[src/rtl/booth_r4_mul.sv]
// Radix-4 Booth sequential multiplier with signed/unsigned mode and a start/busy/done handshake.
// Optional BOOTH_ZERO_SKIP_EN: a zero operand bypasses the Booth steps and finishes in two cycles.
module booth_r4_mul #(
    parameter int WIDTH = 16
) (
    input  logic               clk,
    input  logic               rst_n,
    input  logic               start,
    input  logic               is_signed,
    input  logic [WIDTH-1:0]   x,
    input  logic [WIDTH-1:0]   y,
    output logic [2*WIDTH-1:0] z,
    output logic               busy,
    output logic               done
);
    // Operands widen by two bits so unsigned values can be recoded as positive Booth numbers.
    localparam int EW = WIDTH + 2;
    localparam int UW = WIDTH + 4;
    localparam int AW = UW + EW + 1;
    localparam int CW = $clog2(WIDTH / 2 + 2);

    typedef enum logic [1:0] {IDLE, RUN, FIN} state_t;

    state_t                 state_q, state_d;
    logic [AW-1:0]          acc_q, acc_d;
    logic [UW-1:0]          x_q, x_d;
    logic [UW-1:0]          negx_q, negx_d;
    logic                   signed_q, signed_d;
    logic [CW-1:0]          cnt_q, cnt_d;
    logic [2*WIDTH-1:0]     z_q, z_d;
    logic                   done_q, done_d;

    logic [EW-1:0]          x_ext, y_ext;
    logic [UW-1:0]          addend, sum;
    logic signed [AW-1:0]   shifted;
    logic [CW-1:0]          last_step;

    // NOTE: every combinational output gets a default first so no path leaves one unassigned (latch).
    always_comb begin
        state_d   = state_q;
        acc_d     = acc_q;
        x_d       = x_q;
        negx_d    = negx_q;
        signed_d  = signed_q;
        cnt_d     = cnt_q;
        z_d       = z_q;
        done_d    = 1'b0;
        x_ext     = is_signed ? {{2{x[WIDTH-1]}}, x} : {2'b00, x};
        y_ext     = is_signed ? {{2{y[WIDTH-1]}}, y} : {2'b00, y};
        addend    = '0;
        sum       = '0;
        shifted   = '0;
        last_step = signed_q ? CW'(WIDTH / 2 - 1) : CW'(WIDTH / 2);

        case (state_q)
            IDLE: begin
                if (start) begin
                    x_d      = {{(UW - EW){x_ext[EW-1]}}, x_ext};
                    negx_d   = -{{(UW - EW){x_ext[EW-1]}}, x_ext};
                    signed_d = is_signed;
                    acc_d    = {{UW{1'b0}}, y_ext, 1'b0};
                    cnt_d    = '0;
                    state_d  = RUN;
`ifdef BOOTH_ZERO_SKIP_EN
                    if (x == '0 || y == '0) begin
                        acc_d   = '0;
                        state_d = FIN;
                    end
`endif
                end
            end
            RUN: begin
                case (acc_q[2:0])
                    3'b001, 3'b010: addend = x_q;
                    3'b011:         addend = x_q << 1;
                    3'b100:         addend = negx_q << 1;
                    3'b101, 3'b110: addend = negx_q;
                    default:        addend = '0;
                endcase
                sum     = acc_q[AW-1 -: UW] + addend;
                shifted = $signed({sum, acc_q[EW:0]}) >>> 2;
                acc_d   = shifted;
                cnt_d   = cnt_q + CW'(1);
                if (cnt_q == last_step) state_d = FIN;
            end
            FIN: begin
                // Unsigned runs one extra step, so the product sits two bits lower.
                z_d     = signed_q ? acc_q[3 +: 2*WIDTH] : acc_q[1 +: 2*WIDTH];
                done_d  = 1'b1;
                state_d = IDLE;
            end
            default: state_d = IDLE;
        endcase
    end

    // NOTE: sequential state uses non-blocking assignments so all registers update together.
    always_ff @(posedge clk or negedge rst_n) begin
        if (!rst_n) begin
            state_q  <= IDLE;
            acc_q    <= '0;
            x_q      <= '0;
            negx_q   <= '0;
            signed_q <= 1'b0;
            cnt_q    <= '0;
            z_q      <= '0;
            done_q   <= 1'b0;
        end else begin
            state_q  <= state_d;
            acc_q    <= acc_d;
            x_q      <= x_d;
            negx_q   <= negx_d;
            signed_q <= signed_d;
            cnt_q    <= cnt_d;
            z_q      <= z_d;
            done_q   <= done_d;
        end
    end

    assign z    = z_q;
    assign busy = (state_q != IDLE);
    assign done = done_q;
endmodule

[config.mk]
export PLATFORM = ihp-sg13g2
export DESIGN_NAME = booth_r4_mul
export DESIGN_NICKNAME = d
export VERILOG_FILES = /design/src/rtl/booth_r4_mul.sv
export SDC_FILE = /design/constraint.sdc
export NUM_CORES = 1
export LEC_CHECK = 0
export BUFFER_PORTS_ARGS = -buffer_cell sg13g2_buf_2
export CORE_UTILIZATION = 52
export CTS_CLUSTER_DIAMETER = 30
export DETAILED_ROUTE_END_ITERATION = 6
export PLACE_DENSITY = 0.77
export SKIP_LAST_GASP = 1
export SYNTH_ARGS = -nofsm -noshare
export SYNTH_HDL_FRONTEND = slang
export SYNTH_SLANG_ARGS = --single-unit
[constraint.sdc]
create_clock -name clk -period 6.5 [get_ports clk]
set_input_delay 1.3 -clock clk [delete_from_list [all_inputs] [get_ports clk]]
set_output_delay 1.3 -clock clk [all_outputs]
set_load 0.03 [all_outputs]
==> impl_metrics.py, run 1 <==
metrics = {
    "status": {
        "status": "finished, violations left",
        "violations": "max-fanout violations",
    },
    "cells_and_area": {
        "nets": 914,
        "fill_cells": 1209,
        "fin_area_sq_um": 13600,
        "area_delta_synth_final_pct": 11.8,
        "antenna_cells": 0,
        "final_util_pct": 59.0,
        "multi_input_area_sq_um": 6160,
        "register_area_sq_um": 5390,
        "drive_above_1_share_pct": 10.6,
    },
    "timing": {
        "fmax_ghz": 0.315,
        "tightest_slew_ps": 383,
        "drv_fanout": 1,
        "maxSlewHeadroom_pct": 84.7,
        "rsz0062_at_grt": "no",
        "setup_viol": 0,
        "finClkSkew_ps": 7.59,
        "whs_ps": 305,
        "finalHoldViolCount": 0,
        "slew_violations": 0,
        "finalSetupTns_ps": 0,
        "setup_ws_ps": 3330,
        "period_needed_ps": 3170,
        "fin_crit_sh_pct": 48.8,
    },
    "pwr": {
        "p_sw_share_pct": 33.4,
        "combPwrFrac_pct": 41.2,
        "peakVddDrop_v": 0.00369,
        "internal-power_mw": 2.40,
        "power.switching_mw": 1.20,
        "powerDensity_nw_per_um2": 265,
        "leakagePower_nw": 678,
        "p_seq_share_pct": 43.3,
        "p_clk_share_pct": 15.5,
    },
    "place": {
        "dp_slack_ps": 3270,
        "place_congestion": 0.503,
        "place_area_sq_um": 12900,
        "port_buffers": 69,
        "dpl.hpwl_microns": 17900,
    },
    "global_route": {
        "grt_pass1_vias": 5669,
        "grt_usage_pct": 8.61,
        "grt_max_degree": 17,
        "gr-total-overflow": 0,
        "antenna_found_initial": 0,
        "grt_pass1_wl_microns": 36800,
    },
    "hold_path": {
        "hp-start": "z[21]$_DFFE_PN0P_",
        "holdPathStages": 2,
        "hold_end": "z[21]$_DFFE_PN0P_",
        "hold_path.class": "reg2reg",
    },
    "routing": {
        "drt-initial-drc-count": 376,
        "wl_metal4_microns": 557,
        "wl_per_cell_microns": 25.7,
        "drt-total-wl_microns": 22600,
        "drc": 0,
        "metal2_length_microns": 12300,
        "postRouteAntennaNets": 0,
        "wl_metal3_microns": 9680,
        "via_count": 5666,
        "vias_per_cell": 6.45,
        "highest_layer": "Metal4",
        "first_pass_iters": 5,
    },
    "floorplan": {
        "die-width_microns": 188,
        "core_sq_um": 23100,
        "die_h_microns": 188,
        "start_util_pct": 52.8,
        "std_cell_rows": 40,
        "io_pins": 70,
        "dieArea_sq_um": 35400,
        "n_tap_cell": 0,
    },
    "synthesis": {
        "syn_area_per_cell_sq_um": 15.9,
        "synth_cell_types": 35,
        "yosys_warnings": 1,
        "netlist_instances": 768,
        "synthesis.nets": 804,
        "synth_seq_cells": 110,
        "seq_area_frac_synth_pct": 44.3,
        "syn-cell-area_sq_um": 12200,
    },
    "clock_tree": {
        "cts-root-buf": "buf_8",
        "numCtsBuffers": 17,
        "h-tree-depth": 4,
        "cts-resized-gates": 0,
        "cts_tree": "done",
        "cts_setup_buffers": 0,
        "cts_buffer_depth": 2,
        "clkSinkCount": 110,
        "clock_latency_ps": 300,
        "postCtsHoldBufs": 0,
        "clkTransAtPathRegs_ps": 30,
    },
    "critical_path": {
        "required_ps": 6680,
        "reg2reg_depth": 16,
        "critPathCaptureType": "register",
        "r2r_start": "acc_q[0]$_DFFE_PN0P_",
        "worstPathArrival_ps": 3350,
        "worstSetupPathType": "reg2reg",
        "timing.rr.end": "acc_q[37]$_DFFE_PN0P_",
        "critPathLaunchType": "register",
        "ff2ff_setup_slack_ps": 3330,
        "worstPathMaxFanout": 8,
    },
    "flow_run": {
        "cap_violations": 0,
    },
}
per-stage QoR:
stage | std cells | power (mW)
after floorplan | 768 | 2.67
after global placement | 859 | 2.97
after detailed placement | 859 | 3.04
after CTS | 878 | 3.61
after global routing | 878 | 3.82
final | 878 | 3.60
flip-flops by register name, indices dropped and copies added (netlist names):
name	flops
acc_q	37
cnt_q	4
done	1
negx_q	16
signed_q	1
state_q	2
x_q	17
z	32
power groups by stage:
stage,clock [mW],sequential [mW],combinational [mW]
after floorplan,0,1.58,1.09
after global routing,0.588,1.60,1.64
after CTS,0.566,1.56,1.48
after detailed placement,0,1.57,1.47
after global placement,0,1.56,1.41
final,0.559,1.56,1.49
Yosys cell counts:
library cell,instances,area share (%)
a22oi_1,13,1.2
a21oi_2,1,0.12
and2_1,62,4.6
buf_1,47,2.8
mux4_1,11,3.4
and4_1,3,0.36
inv_2,1,0.060
nor3_2,3,0.40
buf_16,1,0.37
or4_1,2,0.24
nor4_1,3,0.27
nor3_1,11,0.82
a221oi_1,7,0.83
inv_1,19,0.85
dfrbpq_1,110,44
o21ai_1,73,5.4
xor2_1,11,1.3
buf_8,3,0.58
nand2b_1,15,1.1
or3_1,4,0.42
mux2_1,44,6.6
a21o_2,1,0.12
nor2_1,55,3.3
or2_1,9,0.67
nand2_2,1,0.089
nand3b_1,2,0.21
nand4_1,2,0.18
buf_2,3,0.22
a21oi_1,94,7.0
xnor2_1,27,3.2
nand2_1,79,4.7
nor2b_1,23,1.7
buf_4,2,0.24
a21o_1,13,1.4
nand3_1,13,0.97
routing by layer:
layer	vias to the layer above	global-route usage (%)
Metal5	-	0
Metal3	142	12.7
Metal4	0	0
Metal1	2954	-
Metal2	2570	22.9
worst max-delay path by stage:
stage,start,end,slack [ps],depth (start not counted)
3_3_place_gp,x[1],negx_q[18]$_DFFE_PN0P_,3380,13
4_1_cts,acc_q[0]$_DFFE_PN0P_,acc_q[37]$_DFFE_PN0P_,3340,16
5_1_grt,acc_q[0]$_DFFE_PN0P_,acc_q[37]$_DFFE_PN0P_,3110,16
6_report,acc_q[0]$_DFFE_PN0P_,acc_q[37]$_DFFE_PN0P_,3330,16
3_5_place_dp,x[1],negx_q[18]$_DFFE_PN0P_,3270,13
2_1_floorplan,x[2],negx_q[18]$_DFFE_PN0P_,3640,12
cell usage in the layout (no fill, tap or decap), types with 15 or more instances in the layout:
cell and n:
nor2b_1 23, buf_16 16, buf_1 78, a21oi_1 94, dfrbpq_1 110, xnor2_1 27, inv_1 21, nand2b_1 15
and2_1 62, buf_2 69, nand2_1 79, mux2_1 44, nor2_1 55, o21ai_1 73
logic make-up after synthesis:
logic type / count (synthesis) / synth area share (%)
AND/OR/NAND/NOR: 287 / 20.1
buffers and inverters: 76 / 5.13
flip-flops: 110 / 44.3
XOR/XNOR: 38 / 4.53
AO/OA/AOI/OAI: 202 / 16.0
multiplexers: 55 / 10.0
worst max-delay path, stage by stage (launching register included):
cell and delay, ps:
dfrbpq_1 220, buf_1 150, buf_1 150, buf_1 180
buf_1 200, buf_1 210, mux2_1 200, mux4_1 250
xnor2_1 160, or4_1 260, or2_1 120, a221oi_1 230
o21ai_1 120, nand3_1 150, nor4_1 80, or4_1 240
a21o_1 110
final cells by class:
class | instances | share of cell area, %
Timing Repair Buffer | 147 | 8.76
Sequential cell | 110 | 39.6
Clock buffer | 17 | 5.50
Multi-Input combinational cell | 582 | 45.3
Inverter | 20 | 0.813
Clock inverter | 2 | 0.0800
No activity file was read; power rests on OpenSTA's default activity.
==> run 2: changes to the inputs <==
--- a/config.mk
+++ b/config.mk
@@ -9,7 +9,7 @@
 export CORE_UTILIZATION = 52
 export CTS_CLUSTER_DIAMETER = 30
 export DETAILED_ROUTE_END_ITERATION = 6
-export PLACE_DENSITY = 0.77
+export PLACE_DENSITY = 0.8
 export SKIP_LAST_GASP = 1
 export SYNTH_ARGS = -nofsm -noshare
 export SYNTH_HDL_FRONTEND = slang
==> constraint.sdc (replaced) <==
create_clock -name clk -period 2.86 [get_ports clk]
set_input_delay 0.572 -clock clk [delete_from_list [all_inputs] [get_ports clk]]
set_output_delay 0.572 -clock clk [all_outputs]
set_load 0.03 [all_outputs]
==> impl_metrics.py, run 2 (synthesized netlist as in run 1, its figures left out) <==
metrics = {
    "cells_and_area": {
        "largest_reg_flops": 37,
        "layout_common_cells": "dfrbpq_1 (110), a21oi_1 (94), nand2_1 (79), buf_2 (75), buf_1 (75)",
        "fin_area_sq_um": 13600,
        "drive_above_1_share_pct": 11.2,
        "fill_cells": 1224,
        "top_register": "acc_q",
        "layout_commonest_cell": "dfrbpq_1",
        "nets": 917,
        "antenna_cells": 0,
        "area_delta_synth_final_pct": 12.1,
    },
    "timing": {
        "whs_ps": 294,
        "tightest_slew_ps": 400,
        "setup_viol": 0,
        "fmax_ghz": 0.385,
        "rsz0062_at_grt": "no",
        "drv_fanout": 1,
        "finalHoldViolCount": 0,
        "slew_violations": 0,
        "finalSetupTns_ps": 0,
        "fin_crit_sh_pct": 90.8,
        "setup_ws_ps": 262,
        "period_needed_ps": 2600,
        "maxSlewHeadroom_pct": 84.1,
        "finClkSkew_ps": 4.12,
    },
    "floorplan": {
        "io_pins": 70,
        "die-width_microns": 188,
        "start_util_pct": 52.8,
        "die_h_microns": 188,
        "core_sq_um": 23100,
        "n_tap_cell": 0,
        "dieArea_sq_um": 35400,
        "std_cell_rows": 40,
    },
    "pwr": {
        "p_seq_share_pct": 43.5,
        "combPwrFrac_pct": 40.9,
        "p_sw_share_pct": 32.8,
        "leakagePower_nw": 670,
        "peakVddDrop_v": 0.00795,
        "powerDensity_nw_per_um2": 597,
        "internal-power_mw": 5.47,
        "power.switching_mw": 2.67,
        "p_clk_share_pct": 15.6,
    },
    "routing": {
        "drt-initial-drc-count": 274,
        "vias_per_cell": 6.26,
        "drt-total-wl_microns": 21200,
        "wl_per_cell_microns": 24.1,
        "via_count": 5517,
        "postRouteAntennaNets": 0,
        "drc": 0,
        "first_pass_iters": 4,
    },
    "clock_tree": {
        "cts-resized-gates": 0,
        "clock_latency_ps": 300,
        "cts-root-buf": "buf_8",
        "numCtsBuffers": 17,
        "cts_setup_buffers": 0,
        "h-tree-depth": 4,
        "postCtsHoldBufs": 0,
        "cts_buffer_depth": 2,
        "clkTransAtPathRegs_ps": 30,
        "clkSinkCount": 110,
        "cts_tree": "done",
    },
    "critical_path": {
        "critical_path.max_stage_delay_ps": 260,
        "worstPathArrival_ps": 2780,
        "worstSetupPathType": "reg2reg",
        "critPathCaptureType": "register",
        "worstPathMaxFanout": 8,
        "required_ps": 3040,
        "path_buf_inv": 2,
        "crit_chain": "buf_1, buf_1, nor2_1, a22oi_1, a21o_1, nand3_1, a221oi_1, or3_1, a221oi_1, o21ai_1, nand3_1, nor4_1, or4_1, a21o_1",
        "crit_family": "simple AND/OR/NAND/NOR gates",
        "critPathSlowestCell": "dfrbpq_1",
        "critPathLaunchType": "register",
    },
    "place": {
        "place_congestion": 0.487,
        "port_buffers": 69,
        "dp_slack_ps": 321,
        "dpl.hpwl_microns": 16500,
        "place_area_sq_um": 12900,
    },
    "status": {
        "violations": "max-fanout violations",
        "status": "finished, violations left",
    },
    "global_route": {
        "grt_usage_pct": 8.12,
        "grt_pass1_wl_microns": 34900,
        "antenna_found_initial": 0,
        "grt_max_degree": 17,
        "grt_pass1_vias": 5595,
        "gr-total-overflow": 0,
    },
    "hold_path": {
        "hold_path.class": "reg2reg",
    },
    "flow_run": {
        "cap_violations": 0,
    },
}
run 2: routing by layer:
metal | vias up | track usage, % | wire length [microns] | share of wire [%]
Metal5 | - | 0 | 0 | 0
Metal4 | 0 | 0 | 705 | 3.3
Metal3 | 128 | 13.2 | 9780 | 46
Metal2 | 2429 | 20.0 | 10700 | 51
Metal1 | 2960 | - | - | -
run 2: stage by stage:
step | power, mW | utilization [%] | cells
floorplan | 6.08 | - | 768
global placement | 6.79 | 55.8 | 862
detailed placement | 6.86 | 55.8 | 862
CTS | 8.17 | 59.1 | 881
global route | 8.66 | 59.1 | 881
finish | 8.14 | 59.1 | 881
run 2: path summary, 6_finish.rpt:
path,start,end,slack [ps],cells past startpoint
setup / recovery,acc_q[0]$_DFFE_PN0P_,acc_q[35]$_DFFE_PN0P_,260,14
hold / removal,negx_q[1]$_DFFE_PN0P_,negx_q[1]$_DFFE_PN0P_,290,2
setup reg to reg,acc_q[0]$_DFFE_PN0P_,acc_q[35]$_DFFE_PN0P_,260,14
hold reg to reg,negx_q[1]$_DFFE_PN0P_,negx_q[1]$_DFFE_PN0P_,290,2
max in group asynchronous,rst_n,negx_q[7]$_DFFE_PN0P_,1630,4
min in group asynchronous,rst_n,acc_q[8]$_DFFE_PN0P_,530,1
run 2: power groups by stage:
stage | sequential, mW | clock, mW | combinational (mW)
after global routing | 3.63 | 1.34 | 3.69
after detailed placement | 3.56 | 0 | 3.30
after floorplan | 3.59 | 0 | 2.49
final | 3.54 | 1.27 | 3.33
after CTS | 3.55 | 1.29 | 3.34
after global placement | 3.55 | 0 | 3.24
run 2: final cells by class:
class | instances | area [sq um] | share of cell area, %
Inverter | 20 | 111 | 0.811
Clock inverter | 2 | 10.9 | 0.0798
Sequential cell | 110 | 5390 | 39.5
Multi-Input combinational cell | 582 | 6160 | 45.2
Timing Repair Buffer | 150 | 1220 | 8.97
Clock buffer | 17 | 749 | 5.49
run 2: worst reg2reg max path: stages (launching register included):
cell	delay, ps
dfrbpq_1	260
buf_1	190
buf_1	160
nor2_1	70
a22oi_1	130
a21o_1	170
nand3_1	170
a221oi_1	240
or3_1	170
a221oi_1	120
o21ai_1	120
nand3_1	260
nor4_1	200
or4_1	150
a21o_1	70
==> run 3: changes to the inputs <==
--- a/config.mk
+++ b/config.mk
@@ -6,10 +6,10 @@
 export NUM_CORES = 1
 export LEC_CHECK = 0
 export BUFFER_PORTS_ARGS = -buffer_cell sg13g2_buf_2
-export CORE_UTILIZATION = 52
+export CORE_UTILIZATION = 45
 export CTS_CLUSTER_DIAMETER = 30
 export DETAILED_ROUTE_END_ITERATION = 6
-export PLACE_DENSITY = 0.8
+export PLACE_DENSITY = 0.71
 export SKIP_LAST_GASP = 1
 export SYNTH_ARGS = -nofsm -noshare
 export SYNTH_HDL_FRONTEND = slang
==> impl_metrics.py, run 3 (synthesized netlist as in run 1, its figures left out) <==
metrics = {
    "critical_path": {
        "critPathLaunchType": "register",
        "reg2reg_depth": 13,
        "timing.rr.end": "acc_q[37]$_DFFE_PN0P_",
        "worstPathArrival_ps": 2740,
        "critPathCaptureType": "register",
        "required_ps": 3050,
        "r2r_start": "acc_q[0]$_DFFE_PN0P_",
        "worstSetupPathType": "reg2reg",
        "ff2ff_setup_slack_ps": 310,
        "worstPathMaxFanout": 8,
        "crit_start": "acc_q[0]$_DFFE_PN0P_",
        "endpoint": "acc_q[37]$_DFFE_PN0P_",
    },
    "timing": {
        "slew_violations": 0,
        "fmax_ghz": 0.393,
        "rsz0062_at_grt": "no",
        "finalSetupTns_ps": 0,
        "finClkSkew_ps": 18.2,
        "maxSlewHeadroom_pct": 84.6,
        "drv_fanout": 1,
        "setup_viol": 0,
        "whs_ps": 297,
        "finalHoldViolCount": 0,
        "period_needed_ps": 2550,
        "fin_crit_sh_pct": 89.0,
        "tightest_slew_ps": 387,
    },
    "floorplan": {
        "die-width_microns": 199,
        "std_cell_rows": 43,
        "core_sq_um": 26700,
        "start_util_pct": 45.6,
        "die_h_microns": 199,
        "dieArea_sq_um": 39800,
        "n_tap_cell": 0,
        "io_pins": 70,
    },
    "cells_and_area": {
        "antenna_cells": 0,
        "stdcell_count": 882,
        "nets": 918,
        "layout_commonest_cell": "dfrbpq_1",
        "drive_above_1_share_pct": 10.9,
        "area_delta_synth_final_pct": 12.1,
        "layout_common_cells": "dfrbpq_1 (110), a21oi_1 (94), nand2_1 (79), buf_1 (79), o21ai_1 (73)",
        "largest_reg_flops": 37,
        "fill_cells": 1522,
        "top_register": "acc_q",
    },
    "pwr": {
        "p_sw_share_pct": 32.6,
        "fin_total_pwr_mw": 8.11,
        "leakagePower_nw": 893,
        "peakVddDrop_v": 0.0561,
        "combPwrFrac_pct": 40.8,
        "powerDensity_nw_per_um2": 594,
        "internal-power_mw": 5.47,
        "power.switching_mw": 2.64,
        "p_seq_share_pct": 43.7,
        "p_clk_share_pct": 15.4,
    },
    "clock_tree": {
        "clkTransAtPathRegs_ps": 30,
        "cts_buffer_depth": 2,
        "cts_tree": "done",
        "clock_latency_ps": 310,
        "cts-root-buf": "buf_8",
        "postCtsHoldBufs": 0,
        "cts-resized-gates": 0,
        "h-tree-depth": 4,
        "clkSinkCount": 110,
        "numCtsBuffers": 17,
        "cts_setup_buffers": 0,
    },
    "routing": {
        "vias_per_cell": 6.18,
        "postRouteAntennaNets": 0,
        "wl_per_cell_microns": 24.1,
        "drt-total-wl_microns": 21200,
        "metal2_length_microns": 10800,
        "first_pass_iters": 4,
        "drt-initial-drc-count": 318,
        "wl_metal3_microns": 9800,
        "drc": 0,
        "wl_metal4_microns": 569,
        "via_count": 5450,
    },
    "hold_path": {
        "hold_path.class": "reg2reg",
    },
    "global_route": {
        "grt_pass1_wl_microns": 34100,
        "gr-total-overflow": 0,
        "grt_usage_pct": 7.29,
        "grt_max_degree": 17,
        "antenna_found_initial": 0,
        "grt_pass1_vias": 5570,
    },
    "status": {
        "violations": "max-fanout violations",
        "status": "finished, violations left",
    },
    "place": {
        "place_congestion": 0.475,
        "dpl.hpwl_microns": 17100,
        "placedCellCount": 863,
        "port_buffers": 69,
    },
    "flow_run": {
        "cap_violations": 0,
    },
}
## run 3: cell count changes in the layout (fill, tap and decap cells not counted), sizes merged
| cell | before | now |
|---|---|---|
| buf | 167 | 168 |
## run 3: layer usage
| layer | track usage, % | part of all wire, % | vias up |
|---|---|---|---|
| Metal1 | - | - | 2956 |
| Metal2 | 17.1 | 51 | 2397 |
| Metal3 | 12.4 | 46 | 91 |
| Metal4 | 0.111 | 2.7 | 6 |
| Metal5 | 0 | 0.29 | - |
## run 3: how the worst min path moves through the flow
stage	startpoint	to	cells after the start
CTS	negx_q[13]$_DFFE_PN0P_	negx_q[13]$_DFFE_PN0P_	2
global placement	negx_q[13]$_DFFE_PN0P_	negx_q[13]$_DFFE_PN0P_	2
detailed placement	negx_q[13]$_DFFE_PN0P_	negx_q[13]$_DFFE_PN0P_	2
finish	negx_q[6]$_DFFE_PN0P_	negx_q[6]$_DFFE_PN0P_	2
floorplan	negx_q[1]$_DFFE_PN0P_	negx_q[1]$_DFFE_PN0P_	2
global route	z[12]$_DFFE_PN0P_	z[12]$_DFFE_PN0P_	2
## run 3: area by class of cell
cell class / count / area [sq um] / share of cell area [%]
inverter: 20 / 111 / 0.811
clock inverter: 2 / 10.9 / 0.0798
sequential: 110 / 5390 / 39.5
timing repair buffer: 151 / 1230 / 8.99
clock buffer: 17 / 749 / 5.49
multi-input combinational: 582 / 6160 / 45.2
## run 3: critical path: stages, from the launching register on
cell and delay [ps]:
dfrbpq_1 250, buf_2 160, buf_1 170, mux2_1 190, mux4_1 240, xnor2_1 140, or4_1 240, or2_1 110
a221oi_1 250, o21ai_1 120, nand3_1 150, nor4_1 80, or4_1 230, a21o_1 110
## run 3: power by group through the flow
stage                     registers (mW)  clock network [mW]  logic, mW
after global placement              3.57                   0       3.27
after floorplan                     3.59                   0       2.49
after detailed placement            3.58                   0       3.31
final                               3.54                1.25       3.31
after global routing                3.63                1.34       3.68
after CTS                           3.56                1.28       3.33
## run 3: metrics by stage
step | setup WS (ps) | util (%) | area (sq um)
2_1_floorplan | 727 | - | 12200
3_3_place_gp | 405 | 48.3 | 12900
3_5_place_dp | 325 | 48.3 | 12900
4_1_cts | 303 | 51.2 | 13600
5_1_grt | 107 | 51.2 | 13600
6_report | 314 | 51.2 | 13600
